`config.mk`:
```
export PLATFORM = asap7
export DESIGN_NAME = jk_seq_driver
export DESIGN_NICKNAME = d
export VERILOG_FILES = /design/src/rtl/jk_seq_pkg.sv /design/src/rtl/jk_cmd_fifo.sv /design/src/rtl/jk_seq_driver.sv
export SDC_FILE = /design/constraint.sdc
export NUM_CORES = 1
export LEC_CHECK = 0
export BUFFER_PORTS_ARGS = -buffer_cell BUFx2_ASAP7_75t_R
export CORE_ASPECT_RATIO = 0.8
export CORE_UTILIZATION = 40
export CORNER = TC
export CTS_BUF_LIST = BUFx8_ASAP7_75t_R
export DETAILED_ROUTE_END_ITERATION = 8
export GPL_ROUTABILITY_DRIVEN = 0
export REMOVE_ABC_BUFFERS = 1
export SYNTH_ARGS = -nofsm -noshare
export SYNTH_HDL_FRONTEND = slang
export SYNTH_SLANG_ARGS = --single-unit
```
`constraint.sdc`:
```
# times in ps, capacitances in fF
create_clock -name clk -period 220 [get_ports clk]
set_input_delay 66 -clock clk [delete_from_list [all_inputs] [get_ports clk]]
set_output_delay 66 -clock clk [all_outputs]
set_load 2 [all_outputs]
```
`src/rtl/jk_seq_pkg.sv`:
```
// Shared definitions for the JK flip-flop command sequencer:
// opcodes, FSM state encoding and the default command layout.
package jk_seq_pkg;

    // cmd_op is {j,k}, so each opcode is also the drive pattern it produces.
    localparam logic [1:0] OP_HOLD   = 2'b00;
    localparam logic [1:0] OP_RESET  = 2'b01;
    localparam logic [1:0] OP_SET    = 2'b10;
    localparam logic [1:0] OP_TOGGLE = 2'b11;

    typedef logic [0:0] state_t;
    localparam state_t ST_IDLE = 1'b0;
    localparam state_t ST_RUN  = 1'b1;

    localparam int CMD_RPT_W = 4;

    typedef struct packed {
        logic [1:0]           op;
        logic [CMD_RPT_W-1:0] rpt;
    } cmd_t;

endpackage

```
`src/rtl/jk_cmd_fifo.sv`:
```
// Synchronous FIFO of command entries. DEPTH must be a power of two so
// the pointers wrap naturally.
module jk_cmd_fifo
    import jk_seq_pkg::*;
#(
    parameter int  DEPTH  = 4,
    parameter type item_t = cmd_t
) (
    input  logic                   clk,
    input  logic                   rst,
    input  logic                   push,
    input  item_t                  wdata,
    input  logic                   pop,
    output item_t                  rdata,
    output logic                   full,
    output logic                   empty,
    output logic [$clog2(DEPTH):0] count
);

    localparam int             AW       = $clog2(DEPTH);
    localparam logic [AW:0]    FULL_CNT = (AW+1)'(DEPTH);

    item_t         mem [DEPTH];
    logic [AW-1:0] wr_ptr;
    logic [AW-1:0] rd_ptr;
    logic          push_ok;
    logic          pop_ok;

    assign push_ok = push && !full;
    assign pop_ok  = pop && !empty;
    assign full    = (count == FULL_CNT);
    assign empty   = (count == '0);
    assign rdata   = mem[rd_ptr];

    // NOTE: storage is deliberately left unreset; pointers and count alone
    // decide which entries are valid, so clearing the array buys nothing.
    always_ff @(posedge clk) begin
        if (push_ok) mem[wr_ptr] <= wdata;
    end

    always_ff @(posedge clk or negedge rst) begin
        if (!rst) begin
            wr_ptr <= '0;
            rd_ptr <= '0;
            count  <= '0;
        end else begin
            if (push_ok) wr_ptr <= wr_ptr + 1'b1;
            if (pop_ok)  rd_ptr <= rd_ptr + 1'b1;
            case ({push_ok, pop_ok})
                2'b10:   count <= count + 1'b1;
                2'b01:   count <= count - 1'b1;
                default: count <= count;
            endcase
        end
    end

endmodule

```
`src/rtl/jk_seq_driver.sv`:
```
// Command sequencer driving a downstream JK flip-flop, with a shadow copy
// of its state and a sticky flag for divergence from the fed-back q.
module jk_seq_driver
    import jk_seq_pkg::*;
#(
    parameter int DEPTH = 4,
    parameter int RPT_W = 4
) (
    input  logic                   clk,
    input  logic                   rst,
    input  logic                   cmd_valid,
    output logic                   cmd_ready,
    input  logic [1:0]             cmd_op,
    input  logic [RPT_W-1:0]       cmd_rpt,
    output logic                   j,
    output logic                   k,
    input  logic                   q_fb,
    output logic                   q_pred,
    input  logic                   err_clr,
    output logic                   mismatch,
    output logic                   busy,
    output logic [$clog2(DEPTH):0] fifo_cnt
);

    // Same layout as cmd_t, but with the repeat field sized by RPT_W.
    typedef struct packed {
        logic [1:0]       op;
        logic [RPT_W-1:0] rpt;
    } cmd_req_t;

    cmd_req_t         wcmd;
    cmd_req_t         head;
    logic             full;
    logic             empty;
    logic             pop;
    state_t           state;
    logic [RPT_W-1:0] rpt_cnt;
    logic             chk_en;

    assign wcmd      = '{op: cmd_op, rpt: cmd_rpt};
    assign cmd_ready = !full;
    assign busy      = (state == ST_RUN);
    // Loading the next command on the last repeat cycle keeps commands gap-free.
    assign pop       = !empty && ((state == ST_IDLE) || (rpt_cnt == '0));

    jk_cmd_fifo #(
        .DEPTH  (DEPTH),
        .item_t (cmd_req_t)
    ) u_fifo (
        .clk   (clk),
        .rst   (rst),
        .push  (cmd_valid),
        .wdata (wcmd),
        .pop   (pop),
        .rdata (head),
        .full  (full),
        .empty (empty),
        .count (fifo_cnt)
    );

    always_ff @(posedge clk or negedge rst) begin
        if (!rst) begin
            state   <= ST_IDLE;
            j       <= 1'b0;
            k       <= 1'b0;
            rpt_cnt <= '0;
        end else if (pop) begin
            state    <= ST_RUN;
            {j, k}   <= head.op;
            rpt_cnt  <= head.rpt;
        end else if (state == ST_RUN) begin
            if (rpt_cnt != '0) begin
                rpt_cnt <= rpt_cnt - 1'b1;
            end else begin
                state <= ST_IDLE;
                j     <= 1'b0;
                k     <= 1'b0;
            end
        end
    end

    always_ff @(posedge clk or negedge rst) begin
        if (!rst) begin
            q_pred <= 1'b0;
        end else begin
            case ({j, k})
                OP_HOLD:   q_pred <= q_pred;
                OP_RESET:  q_pred <= 1'b0;
                OP_SET:    q_pred <= 1'b1;
                OP_TOGGLE: q_pred <= ~q_pred;
            endcase
        end
    end

    // chk_en masks the first edge after reset release while q_fb settles.
    always_ff @(posedge clk or negedge rst) begin
        if (!rst) chk_en <= 1'b0;
        else      chk_en <= 1'b1;
    end

    always_ff @(posedge clk or negedge rst) begin
        if (!rst) begin
            mismatch <= 1'b0;
        end else if (chk_en && (q_fb != q_pred)) begin
            mismatch <= 1'b1;
        end else if (err_clr) begin
            mismatch <= 1'b0;
        end
    end

endmodule

```
# Word-level counts from Yosys, hierarchy flattened
# Memory sizes are Yosys's and may differ from the RTL's.
# Index checks and enable logic that the tools add are counted.
# W data, S select, Z words.
word_totals:
  ff_bits: 17
  ram_bits: 24
  in_bits: 11
  output_inout_bits: 9
  wordCells: 59
  memories: 1
memory_table:
  columns: ["memory", "words", "width", "read_ports", "rd_clocked_by_memory_dff", "wr", "line_no", "text"]
  rows:
  - ["u_fifo.mem", 4, 6, 1, 0, 1, "jk_cmd_fifo.sv:23", "item_t mem [DEPTH];"]
op_classes:
  addsub: 5
  n_eq_ne: 8
  n_mux: 16
  bitwise: 2
  reduce_logical: 17
ops:
  columns: ["op", "n"]
  rows:
  - ["$mux W4", 3]
  - ["$mux W1", 11]
  - ["$reduce_bool A2 Y1", 4]
  - ["$eq A2 B2 Y1 const B", 3]
  - ["$pmux W3 S2", 1]
  - ["$add A2 B1 Y2 const B", 2]
  - ["$eq A2 B1 Y1 const B", 2]
  - ["$logic_and A1 B1 Y1", 4]
  - ["$logic_not A4 Y1", 1]
  - ["$reduce_and A2 Y1", 2]
  - ["$reduce_bool A4 Y1", 1]
  - ["$sub A4 B1 Y4 const B", 1]
  - ["$add A3 B1 Y3 const B", 1]
  - ["$eq A3 B3 Y1 const B", 1]
  - ["$logic_not A3 Y1", 1]
  - ["$pmux W1 S3", 1]
  - ["$sub A3 B1 Y3 const B", 1]
  - ["$logic_not A1 Y1", 2]
  - ["$logic_not A2 Y1", 1]
  - ["$ne A2 B1 Y1 const B", 1]
  - ["$not A1 Y1", 2]
  - ["$logic_or A1 B1 Y1", 1]
  - ["$ne A1 B1 Y1", 1]

# Depth between registers and ports, before layout
# Gate-level depths: netlist of run 1.
logic_depth:
  word_depth: 6
  mapped_depth: 7
  depth_no_buf: 4

# Modules after synthesis
# Synthesis of run 1 repeated with hierarchy kept, for this count alone.
hier_totals:
  hier_cells: 222
  area_unflattened_um2: 30.181
modules_own_cells:
  columns: ["mod", "instances", "cells_each", "area_per_inst_um2", "seq_area_each_um2"]
  rows:
  - ["jk_cmd_fifo", 1, 173, 22.803, 9.652]
  - ["jk_seq_driver", 1, 49, 7.377, 3.791]

# Least setup slack after synthesis of run 1
# OpenSTA, ideal clock, no wires.
synth_timing:
  path_type: "reg2reg"
  startpoint: "register rpt_cnt[0]"
  endpoint: "register u_fifo.count[1]"
  setup_ps: 18.4
  arrival_time_ps: 210.0
  required_time_ps: 201.6
  setup_slack_ps: -8.4
  stages_incl_launch_ff: 6
  n_path_buf: 1
  synth_period_minus_slack_ps: 228.4
  cell_sequence: "DFFASRHQNx1 AND4x2 OR2x2 BUFx6f AND4x1 OR3x2"
synth_via:
  elab_chain_len: 6
  word_cells_on_any_way: 8
  classes_between: "eq/ne: 2; mux: 1; reduce/logical: 5"
synth_lines:
  columns: ["element", "line_no", "text"]
  rows:
  - ["start, declared", "jk_seq_driver.sv:37", "logic [RPT_W-1:0] rpt_cnt;"]
  - ["start signal, assigned", "jk_seq_driver.sv:70", "rpt_cnt <= head.rpt;"]
  - ["start signal, assigned", "jk_seq_driver.sv:73", "rpt_cnt <= rpt_cnt - 1'b1;"]
  - ["$logic_not A4 Y1 (*)", "jk_seq_driver.sv:44", "assign pop = !empty && ((state == ST_IDLE) || (rpt_cnt == '0));"]
  - ["$logic_or A1 B1 Y1 (*)", "jk_seq_driver.sv:44", null]
  - ["$logic_and A1 B1 Y1 (*)", "jk_seq_driver.sv:44", null]
  - ["$logic_and A1 B1 Y1 (*)", "jk_cmd_fifo.sv:30", "assign pop_ok = pop && !empty;"]
  - ["$eq A2 B1 Y1 or $eq A2 B2 Y1 (tied branches)", "jk_cmd_fifo.sv:49", "case ({push_ok, pop_ok})"]
  - ["$pmux W3 S2 or $reduce_bool A2 Y1 (tied branches)", null, null]
  - ["end signal, assigned", "jk_cmd_fifo.sv:50", "2'b10: count <= count + 1'b1;"]
  - ["end signal, assigned", "jk_cmd_fifo.sv:51", "2'b01: count <= count - 1'b1;"]
  - ["end signal, assigned", "jk_cmd_fifo.sv:52", "default: count <= count;"]
  - ["end, declared", "jk_cmd_fifo.sv:17", "output logic [$clog2(DEPTH):0] count"]
# Mark *: on every way between the ends. The rest lies on a longest branch, timed or not.
# A chain may end at the register's enable or synchronous reset.

# Worst setup path in the final report of run 1
layout_timing:
  startpoint: "register u_fifo.count[0]"
  endpoint: "output port fifo_cnt[0]"
layout_rtl:
  columns: ["element", "line_no", "text"]
  rows:
  - ["end, declared", "jk_seq_driver.sv:22", "output logic [$clog2(DEPTH):0] fifo_cnt"]
# No word-level cell between the ends.

==> results.tsv, run 1 <==
stage	metric	value	unit
routing	wl	566	µm
cts	cts_tree	done	
placed_design	io_buffers	19	
cts	cts.sinks	41	
logic_synthesis	avgSynthCellArea	0.1338	µm²
logic_synthesis	synth_cell_types	34	
timing	period_minus_slack	252.6	ps
power_and_ir_drop	peakVddDrop	8778	µV
cts	cts_hold_buf	0	
final_layout	nNetsFinal	306	
global_route	grt-ovfl-total	0	
worst_setup_path	arrival	187	ps
floorplan	die_x	11.77	µm
floorplan	io_pins	20	
outcome	violations	negative setup slack	
logic_synthesis	yosysWarningCount	1	
logic_synthesis	synth_compound_area_share	20.74	%
final_layout	area_delta_synth_final	24.37	%
final_layout	fin_util	51.65	%
worst_setup_path	rr_endpoint	u_fifo.mem[2][2]$_DFFE_PP_	
logic_synthesis	ys_seq_area_share	44.05	%
timing	fmax	3959	MHz
power_and_ir_drop	total_leakage_power	31.00	nW
routing	routedWlPerCell	1.608	µm
final_layout	final_cell_mix	35 x INVx1, 31 x BUFx3, 25 x AO21x1, 25 x AND3x1, 24 x DFFHQNx1	
cts	clock_latency	48	ps
hold_path	hp-class	in2async	
floorplan	start_util	41.53	%
worst_setup_path	cp-start-kind	flip-flop	
logic_synthesis	synthAdderAreaFrac	0	%
timing	fin_setup_tns	-535.1	ps
worst_setup_path	reg2reg_slack	-18	ps
power_and_ir_drop	power_density	35940	nW/µm²
worst_setup_path	path_class	reg2out	
final_layout	fillers	386	
global_route	grtUsageTotal	5.958	%
timing	layout_setup_ws	-32.57	ps
logic_synthesis	ys_seq_elements	41	
worst_setup_path	crit_required	154	ps
cts	htreeDepth	2	
routing	vias	2163	
timing	timing.hold.ws	24.40	ps
worst_setup_path	r2r-start	u_fifo.count[0]$_DFFE_PN0P_	
timing	setup_viol	35	
floorplan	core.rowCount	28	
placed_design	place_ws	-3.234	ps
timing	clock-skew-final	2.255	ps
final_layout	layout_commonest_cell	INVx1	
global_route	grt_pass1_wl	878	µm
timing	rsz0062_at_grt	true	
cts	cts-root-buf	BUFx8	
timing	maxSlewViolCount	0	
timing	worst_slew_pin_slew	105.0	ps
timing	finalHoldViolations	0	
worst_setup_path	end_kind	output pin	
routing	first_pass_iters	3	
cts	clk_path_buf_depth	2	
cts	numCtsBuffers	5	
worst_setup_path	ff2ff_path_depth	7	
logic_synthesis	synthSimpleGateAreaFrac	20.31	%
timing	slew_headroom	67.20	%
floorplan	die_h	9.812	µm
worst_setup_path	path_max_fanout	8	
timing	timing.final.crit_share	114.8	%
routing	drtAntennaViolNets	0	
global_route	grt_pass1_vias	1877	
logic_synthesis	netlist_instances	228	
final_layout	layout-drive-gt1-share	38.51	%
placed_design	dpl.hpwl	407.4	µm
placed_design	place_area	34.74	µm²
final_layout	diodes	0	
run	cap_viol_max_count	0	
power_and_ir_drop	p_total	1.364	mW
outcome	status	finished, violations left	
cts	clk_pin_slew	16	ps
floorplan	core	73.48	µm²
routing	drt_iter0_drc	81	
global_route	grt_max_degree	18	
routing	drc_errors	0	
logic_synthesis	synth_area	30.52	µm²
final_layout	final_area	37.95	µm²
placed_design	place_inst	330	
final_layout	layoutNonFillerInstCount	352	
logic_synthesis	synth_comb_area_leader	compound AO/OA/AOI/OAI gates	
routing	avgViaCountPerCell	6.145	
floorplan	design.die.area	115.4	µm²
logic_synthesis	synth_xor_area_share	3.727	%
==> cell usage after synthesis (all sizes together) <==
| cell | number | area (µm²) |
|---|---|---|
| OA211 | 14 | 1.633 |
| BUF | 14 | 1.750 |
| NAND2 | 20 | 1.808 |
| OR3 | 4 | 0.3645 |
| AO21 | 34 | 3.106 |
| XNOR2 | 6 | 0.9769 |
| OR4 | 3 | 0.3208 |
| AO32 | 3 | 0.3499 |
| AND4 | 3 | 0.3353 |
| XOR2 | 1 | 0.1604 |
| TIEHI | 1 | 0.04374 |
| OAI22 | 1 | 0.1458 |
| DFFHQN | 24 | 6.998 |
| DFFASRHQN | 17 | 6.444 |
| OAI21 | 3 | 0.3499 |
| OR2 | 3 | 0.2916 |
| NAND3 | 1 | 0.1604 |
| AOI21 | 2 | 0.2333 |
| AND3 | 26 | 2.391 |
| NOR2 | 5 | 0.4374 |
| OA21 | 5 | 0.5103 |
| INV | 37 | 1.618 |
| AND2 | 1 | 0.08748 |
==> report_power, final <==
group / switching [mW] / internal (mW) / total (mW)
sequential: 0.0527 / 0.393 / 0.445
combinational: 0.342 / 0.405 / 0.747
clock: 0.0764 / 0.0956 / 0.172
==> registers in the layout (all words and copies together) (netlist names) <==
name / count
u_fifo.wr_ptr: 2
rpt_cnt: 4
u_fifo.count: 3
mismatch: 1
chk_en: 1
j: 1
k: 1
q_pred: 1
busy: 1
u_fifo.rd_ptr: 2
u_fifo.mem: 24
==> worst max-delay path, stage by stage, from the launching register on <==
cell	delay, ps
DFFASRHQNx1	61
BUFx3	32
INVx1	19
BUFx2	25
==> per-layer routing <==
layer  wire (µm)  up-vias  global-route usage [%]
M3           245       81                   10.07
M1             -      873                       -
M5            10        0                   1.436
M2           260     1194                   15.53
M6             0        0                       0
M4            48       15                   2.357
M7             0        -                       0
==> final cells by class <==
cell class	count	area, µm²	share of cell area [%]
inverter	37	1.648	4.341
tap	56	1.633	4.303
sequential	41	13.44	35.42
clock buffer	6	1.050	2.766
clock inverter	2	0.1312	0.3458
multi-input combinational	135	13.92	36.69
tie	18	0.7873	2.075
timing repair buffer	57	5.336	14.06
==> how the worst max path moves through the flow <==
stage / slack [ps] / startpoint / cells after the start / end
floorplan: -51 / u_fifo.rd_ptr[0]$_DFFE_PN0P_ / 4 / rpt_cnt[0]$_DFFE_PN0P_
global placement: -2 / cmd_valid / 4 / u_fifo.mem[2][1]$_DFFE_PP_
detailed placement: -3 / cmd_valid / 4 / u_fifo.mem[2][1]$_DFFE_PP_
CTS: -36 / u_fifo.count[0]$_DFFE_PN0P_ / 4 / cmd_ready
global route: -37 / u_fifo.count[0]$_DFFE_PN0P_ / 4 / cmd_ready
finish: -33 / u_fifo.count[0]$_DFFE_PN0P_ / 3 / fifo_cnt[0]
==> logic make-up after synthesis <==
group,after synthesis
AOI/OAI and AO/OA,62
xor gates and xnor gates,7
buffers and inverters,51
DFF,41
other,1
and+or+nand+nor,66
==> what timing repair did <==
action                     in CTS  in global routing
resized for setup              12                  9
setup buffers                   8                  8
setup endpoints to repair       6                 36
pin swaps                       6                  3
(Power assumes the default switching activity.)
==> inputs of run 2 (changes only) <==
--- a/config.mk
+++ b/config.mk
@@ -12,6 +12,7 @@
 export CTS_BUF_LIST = BUFx8_ASAP7_75t_R
 export DETAILED_ROUTE_END_ITERATION = 8
 export GPL_ROUTABILITY_DRIVEN = 0
+export PLACE_DENSITY = 0.64
 export REMOVE_ABC_BUFFERS = 1
 export SYNTH_ARGS = -nofsm -noshare
 export SYNTH_HDL_FRONTEND = slang
==> run 2 against run 1 <==
Via count is 0.55% lower; hold slack worse by 0.44 ps; the run still ends with negative setup slack unresolved; combinational power grew 5.1%; global-route usage increased by 0.30 points; sequential share of layout area decreased by 0.44 points; clock-buffer cell count down 1.
==> results.tsv, run 2 (synthesis results as in run 1) <==
stage	metric	value	unit	change
outcome	status	finished, violations left		unchanged
outcome	violations	negative setup slack		unchanged
cts	cts-root-buf	BUFx8		unchanged
final_layout	largest_reg_flops	24		unchanged
timing	setup_viol	37		was 35
final_layout	layout-drive-gt1-share	39.80	%	was 38.51%
placed_design	io_buffers	19		unchanged
cts	numCtsBuffers	5		unchanged
timing	period_minus_slack	261.4	ps	was 252.6 ps
routing	drtAntennaViolNets	0		unchanged
routing	drc_errors	0		unchanged
timing	finalHoldViolations	0		unchanged
floorplan	io_pins	20		unchanged
worst_setup_path	crit_chain	NAND2x2, BUFx3, OR2x2, BUFx3		was BUFx3, INVx1, BUFx2
timing	worst_slew_pin_slew	120.5	ps	was 105.0 ps
worst_setup_path	max_stage_delay	74	ps	was 61 ps
floorplan	die_x	11.77	µm	unchanged
hold_path	hp-class	in2async		unchanged
final_layout	final_area	38.43	µm²	was 37.95 µm²
final_layout	fillers	399		was 386
placed_design	place_inst	324		was 330
final_layout	seq_area	13.44	µm²	unchanged
floorplan	design.die.area	115.4	µm²	unchanged
cts	clk_path_buf_depth	2		unchanged
global_route	grt-ovfl-total	0		unchanged
timing	fmax	3826	MHz	was 3959 MHz
timing	slew_headroom	62.36	%	was 67.20%
placed_design	place_area	34.22	µm²	was 34.74 µm²
final_layout	top_register	u_fifo.mem		unchanged
cts	cts.sinks	41		unchanged
timing	rsz0062_at_grt	true		unchanged
cts	clock_latency	49	ps	was 48 ps
worst_setup_path	worst-path-buf-inv	2		was 3
worst_setup_path	path_max_fanout	2		was 8
power_and_ir_drop	peakVddDrop	8658	µV	was 8778 µV
final_layout	final_cell_mix	36 x INVx1, 36 x BUFx3, 25 x AO21x1, 25 x AND3x1, 24 x DFFHQNx1		was 35 x INVx1, 31 x BUFx3, 25 x AO21x1, 25 x AND3x1, 24 x DFFHQNx1
worst_setup_path	crit_top_cell	BUFx3		
final_layout	diodes	0		unchanged
timing	timing.final.crit_share	118.8	%	was 114.8%
worst_setup_path	end_kind	output pin		unchanged
routing	routedWlPerCell	1.642	µm	was 1.608 µm
routing	first_pass_iters	3		unchanged
worst_setup_path	path_delay_family	flip-flops		was buffers and inverters
floorplan	core.rowCount	28		unchanged
global_route	top_usage_layer	M2		unchanged
cts	clk_pin_slew	16	ps	about the same
global_route	grt_max_degree	21		was 18
final_layout	multi_input_area	14.20	µm²	was 13.92 µm²
global_route	grtUsageTotal	6.259	%	was 5.958%
timing	maxSlewViolCount	0		unchanged
global_route	m2_usage	16.91	%	was 15.53%
routing	wl	583	µm	was 566 µm
placed_design	place_ws	-10.66	ps	was -3.234 ps
routing	avgViaCountPerCell	6.059		was 6.145
placed_design	dpl.hpwl	403.7	µm	was 407.4 µm
floorplan	start_util	41.53	%	unchanged
routing	vias	2151		was 2163
floorplan	core	73.48	µm²	unchanged
timing	clock-skew-final	3.047	ps	was 2.255 ps
global_route	m3_usage	10.47	%	was 10.07%
worst_setup_path	path_class	reg2out		unchanged
worst_setup_path	cp-start-kind	flip-flop		unchanged
worst_setup_path	arrival	195	ps	was 187 ps
global_route	grt_use_m4	2.110	%	was 2.357%
cts	cts_tree	done		unchanged
worst_setup_path	cp_slowest_cell	DFFASRHQNx1		unchanged
power_and_ir_drop	total_leakage_power	30.99	nW	was 31.00 nW
global_route	grt_pass1_wl	925	µm	was 878 µm
worst_setup_path	ff2ff_path_depth	7		unchanged
power_and_ir_drop	power_density	36450	nW/µm²	was 35940 nW/µm²
cts	cts_hold_buf	0		unchanged
final_layout	nNetsFinal	309		was 306
final_layout	reg_top3	u_fifo.mem (24), rpt_cnt (4), u_fifo.count (3)		unchanged
worst_setup_path	crit_required	154	ps	about the same
final_layout	layoutNonFillerInstCount	355		was 352
routing	drt_iter0_drc	65		was 81
floorplan	die_h	9.812	µm	unchanged
final_layout	area_delta_synth_final	25.94	%	was 24.37%
run	cap_viol_max_count	0		unchanged
cts	htreeDepth	2		unchanged
worst_setup_path	path_depth	4		was 3
global_route	grt_pass1_vias	1921		was 1877
timing	layout_setup_ws	-41.35	ps	was -32.57 ps
run 2: changes by cell type in the layout (fill, tap and decap cells not counted), moves of 2 or more:
cell	previous run	this run
BUFx2	16	14
BUFx3	31	36
BUFx6f	10	8
INVx2	3	1
NAND2x1	17	14
NAND2x2	3	6
run 2: timing repair:
action / in CTS / in global routing
pin swaps: 15 / 17
gates cloned: 2 / 0
setup buffers: 11 / 11
setup endpoints to repair: 16 / 40
resized for setup: 23 / 4
hold endpoints to repair: 0 / 0
run 2: per-layer routing:
metal	wire, µm	part of all wire (%)	up-vias
M1	-	-	880
M2	270	46	1160
M3	258	44	95
M4	43	7.4	16
M5	10	1.7	0
M6	0	0	0
M7	0	0	-
run 2: final timing paths:
check,from,end,slack [ps]
max,u_fifo.count[1]$_DFFE_PN0P_,cmd_ready,-41
min,rst,u_fifo.count[1]$_DFFE_PN0P_,24
max reg2reg,u_fifo.count[1]$_DFFE_PN0P_,u_fifo.mem[3][1]$_DFFE_PP_,-22
min reg2reg,chk_en$_DFF_PN0_,mismatch$_DFFE_PN0P_,52
max in group asynchronous,rst,mismatch$_DFFE_PN0P_,175
min in group clk,err_clr,mismatch$_DFFE_PN0P_,26
run 2: area by class of cell:
cell class	instances	share of cell area, %
Clock buffer	5	2.276
Tie cell	18	2.049
Inverter	37	4.363
Clock inverter	3	0.5690
Multi-Input combinational cell	136	36.95
Sequential cell	41	34.98
Timing Repair Buffer	59	14.57
Tap cell	56	4.249
run 2: power breakdown:
| part | internal (mW) | leakage (nW) | switching (mW) |
|---|---|---|---|
| combinational | 0.428 | 21.1 | 0.356 |
| clock | 0.0831 | 1.42 | 0.0796 |
| sequential | 0.393 | 8.46 | 0.0607 |
run 2: stage by stage:
| step | total power, mW | hold slack, ps | TNS [ps] | utilization (%) |
|---|---|---|---|---|
| global placement | 1.096 | 52.67 | -160.2 | 46.57 |
| global route | 1.448 | 24.85 | -748.0 | 52.30 |
| floorplan | 0.9538 | 44.84 | -947.5 | - |
| detailed placement | 1.100 | 52.49 | -198.3 | 46.57 |
| finish | 1.401 | 23.96 | -608.3 | 52.30 |
| CTS | 1.348 | 25.75 | -232.2 | 50.83 |
==> inputs of run 3 (changes only) <==
--- a/config.mk
+++ b/config.mk
@@ -7,6 +7,7 @@
 export LEC_CHECK = 0
 export BUFFER_PORTS_ARGS = -buffer_cell BUFx2_ASAP7_75t_R
 export CORE_ASPECT_RATIO = 0.8
+export CORE_MARGIN = 2
 export CORE_UTILIZATION = 40
 export CORNER = TC
 export CTS_BUF_LIST = BUFx8_ASAP7_75t_R
@@ -16,4 +17,6 @@
 export REMOVE_ABC_BUFFERS = 1
 export SYNTH_ARGS = -nofsm -noshare
 export SYNTH_HDL_FRONTEND = slang
+export SYNTH_HIERARCHICAL = 1
+export SYNTH_MINIMUM_KEEP_SIZE = 0
 export SYNTH_SLANG_ARGS = --single-unit
==> run 3 against run 2 <==
The run still ends with negative setup slack unresolved; design area rose by 1.4%; sequential share of layout area shrank 0.48 points; die area rose by 40%; clock-buffer cell count stayed put; largest cell class unchanged.
==> results.tsv, run 3 <==
stage	metric	value	unit	change
logic_synthesis	synth.top_cell.area_share	23.19	%	was 22.93%
logic_synthesis	ys_seq_area_share	44.54	%	was 44.05%
timing	setup_viol	37		unchanged
cts	cts-root-buf	BUFx8		unchanged
routing	drtAntennaViolNets	0		unchanged
placed_design	place_inst	329		was 324
placed_design	place_area	35.17	µm²	was 34.22 µm²
timing	finalHoldViolations	0		unchanged
timing	rsz0062_at_grt	true		unchanged
logic_synthesis	yosysWarningCount	33		was 1
routing	drt_iter0_drc	33		was 65
final_layout	area_delta_synth_final	29.13	%	was 25.94%
logic_synthesis	ys_seq_elements	41		unchanged
floorplan	core	72.67	µm²	was 73.48 µm²
worst_setup_path	crit_chain	BUFx3, BUFx3, BUFx6f, INVx4, BUFx6f		was NAND2x2, BUFx3, OR2x2, BUFx3
worst_setup_path	max_stage_delay	64	ps	was 74 ps
floorplan	design.die.area	161.4	µm²	was 115.4 µm²
timing	period_minus_slack	268.4	ps	was 261.4 ps
logic_synthesis	async_flop_share	41.46	%	unchanged
timing	clock-skew-final	2.583	ps	was 3.047 ps
timing	layout_setup_ws	-48.40	ps	was -41.35 ps
global_route	grt-ovfl-total	0		unchanged
final_layout	diodes	0		unchanged
routing	first_pass_iters	2		was 3
logic_synthesis	synth_area	30.18	µm²	was 30.52 µm²
final_layout	layout-drive-gt1-share	40.13	%	was 39.80%
routing	wl	627	µm	was 583 µm
placed_design	dpl.hpwl	416.2	µm	was 403.7 µm
logic_synthesis	ys.flop_type	DFFHQNx1		unchanged
worst_setup_path	path_class	reg2out		unchanged
cts	clk_path_buf_depth	2		unchanged
cts	htreeDepth	2		unchanged
routing	routedWlPerCell	1.766	µm	was 1.642 µm
logic_synthesis	netlist_instances	222		was 228
worst_setup_path	arrival	202	ps	was 195 ps
final_layout	largest_reg_flops	24		unchanged
worst_setup_path	cp-start-kind	flip-flop		unchanged
final_layout	nNetsFinal	309		unchanged
hold_path	hp-class	in2async		unchanged
outcome	violations	negative setup slack		unchanged
worst_setup_path	cp_slowest_cell	DFFASRHQNx1		unchanged
final_layout	layout_commonest_cell	BUFx3		
timing	maxSlewViolCount	0		unchanged
placed_design	place_ws	-45.84	ps	was -10.66 ps
floorplan	die_x	13.71	µm	was 11.77 µm
timing	slew_headroom	74.11	%	was 62.36%
final_layout	final_cell_mix	38 x BUFx3, 31 x AO21x1, 27 x INVx1		was 36 x INVx1, 36 x BUFx3, 25 x AO21x1, 25 x AND3x1, 24 x DFFHQNx1
cts	cts_hold_buf	0		unchanged
global_route	grt_max_degree	18		was 21
final_layout	layoutNonFillerInstCount	355		unchanged
routing	vias	2167		was 2151
placed_design	io_buffers	19		unchanged
cts	cts.sinks	41		unchanged
logic_synthesis	yosys-top-cells-area	DFFHQNx1 23%, DFFASRHQNx1 21%, AO21x1 9.0%, NAND2x1 5.5%, OA211x2 4.6%		was DFFHQNx1 23%, DFFASRHQNx1 21%, AND3x1 7.2%, AO21x1 7.2%, NAND2x1 5.4%
timing	fmax	3726	MHz	was 3826 MHz
routing	drc_errors	0		unchanged
logic_synthesis	synth_cell_types	33		was 34
floorplan	core.rowCount	28		unchanged
worst_setup_path	path_max_fanout	6		was 2
worst_setup_path	crit_required	154	ps	about the same
power_and_ir_drop	total_leakage_power	31.88	nW	was 30.99 nW
floorplan	die_h	11.77	µm	was 9.812 µm
cts	clk_pin_slew	15	ps	was 16 ps
final_layout	top_register	u_fifo/mem		was u_fifo.mem
worst_setup_path	ff2ff_path_depth	8		was 7
logic_synthesis	yosysMostFrequentCell	AO21x1		was INVx1
outcome	status	finished, violations left		unchanged
timing	timing.final.crit_share	122.0	%	was 118.8%
floorplan	start_util	41.53	%	about the same
floorplan	io_pins	20		unchanged
run	cap_viol_max_count	0		unchanged
cts	numCtsBuffers	5		unchanged
logic_synthesis	yosysTopAreaCell	DFFHQNx1		unchanged
power_and_ir_drop	power_density	37760	nW/µm²	was 36450 nW/µm²
global_route	grtUsageTotal	4.813	%	was 6.259%
cts	clock_latency	48	ps	was 49 ps
power_and_ir_drop	p_total	1.472	mW	was 1.401 mW
cts	cts_tree	done		unchanged
global_route	grt_pass1_wl	1002	µm	was 925 µm
power_and_ir_drop	peakVddDrop	10970	µV	was 8658 µV
timing	worst_slew_pin_slew	82.85	ps	was 120.5 ps
logic_synthesis	ys_top_cells_by_count	31 x AO21x1, 29 x INVx1, 24 x DFFHQNx1		was 37 x INVx1, 25 x AND3x1, 25 x AO21x1
global_route	grt_pass1_vias	2042		was 1921
final_layout	reg_top3	u_fifo/mem (24), rpt_cnt (4), u_fifo/count (3)		was u_fifo.mem (24), rpt_cnt (4), u_fifo.count (3)
routing	avgViaCountPerCell	6.104		was 6.059
logic_synthesis	avgSynthCellArea	0.1360	µm²	was 0.1338 µm²
worst_setup_path	end_kind	output pin		unchanged
final_layout	final_area	38.97	µm²	was 38.43 µm²
-- run 3: cell count changes in the layout (fill, tap and decap cells not counted), moves of 5 or more --
cell | before | now
INVx1 | 36 | 27
AOI21x1 | 2 | 8
AO21x2 | 9 | 4
AND3x1 | 25 | 8
AO21x1 | 25 | 31
NOR2x1 | 5 | 15
-- run 3: logic make-up after synthesis --
| group | after synthesis | synth area share (%) |
|---|---|---|
| compound gates | 72 | 24.93 |
| xor+xnor | 7 | 3.720 |
| buf+inv | 43 | 9.082 |
| flops | 41 | 44.54 |
| other cells | 2 | 0.2899 |
| simple gates | 57 | 17.44 |
-- run 3: per-layer routing --
layer	wire length (µm)	up-vias	GRT usage [%]
M1	-	874	-
M2	271	1190	11.24
M3	286	93	8.977
M4	58	10	1.772
M5	11	0	1.429
M6	0	0	0
M7	0	-	0
-- run 3: power by group --
| part | switching (mW) | leakage [nW] | internal (mW) |
|---|---|---|---|
| registers | 0.0719 | 8.47 | 0.398 |
| clock network | 0.0746 | 1.35 | 0.0813 |
| logic | 0.374 | 22.1 | 0.472 |
| total | 0.520 | 31.9 | 0.952 |
-- run 3: path summary, 6_finish.rpt --
kind	end	slack (ps)	start
min in group clk	mismatch$_DFFE_PN0P_	26	err_clr
setup / recovery	fifo_cnt[0]	-48	u_fifo/count[0]$_DFFE_PN0P_
hold / removal	j$_DFFE_PN0P_	25	rst
hold reg to reg	mismatch$_DFFE_PN0P_	53	chk_en$_DFF_PN0_
max in group asynchronous	u_fifo/count[0]$_DFFE_PN0P_	172	rst
setup reg to reg	u_fifo/mem[0][3]$_DFFE_PP_	-44	u_fifo/count[0]$_DFFE_PN0P_
-- run 3: repair_timing --
action / CTS / global route
cloned: 2 / 1
setup buffers: 11 / 4
pin swaps: 12 / 4
resized for setup: 18 / 13
endpoints found under the setup margin: 40 / 40
-- run 3: through the flow --
stage               utilization, %  TNS, ps  hold WS [ps]
detailed placement           48.39   -449.6         53.62
finish                       53.63   -916.8         24.95
global route                 53.63    -1117         24.05
CTS                          52.55   -685.8         25.35
floorplan                        -   -756.8         44.84
global placement             48.39   -405.2         52.86
-- run 3: layout make-up --
type | instances | area (µm²)
Inverter | 31 | 1.516
Clock buffer | 5 | 0.8748
Multi-Input combinational cell | 138 | 14.43
Tap cell | 56 | 1.633
Timing Repair Buffer | 63 | 6.109
Sequential cell | 41 | 13.44
Clock inverter | 3 | 0.1750
Tie cell | 18 | 0.7873
Fill cell | 419 | 33.69
-- run 3: worst max-delay path, delay by kind of cell, from the launching register on --
kind                   cells  cell delay, ps
buffers and inverters      5              89
DFF                        1              64
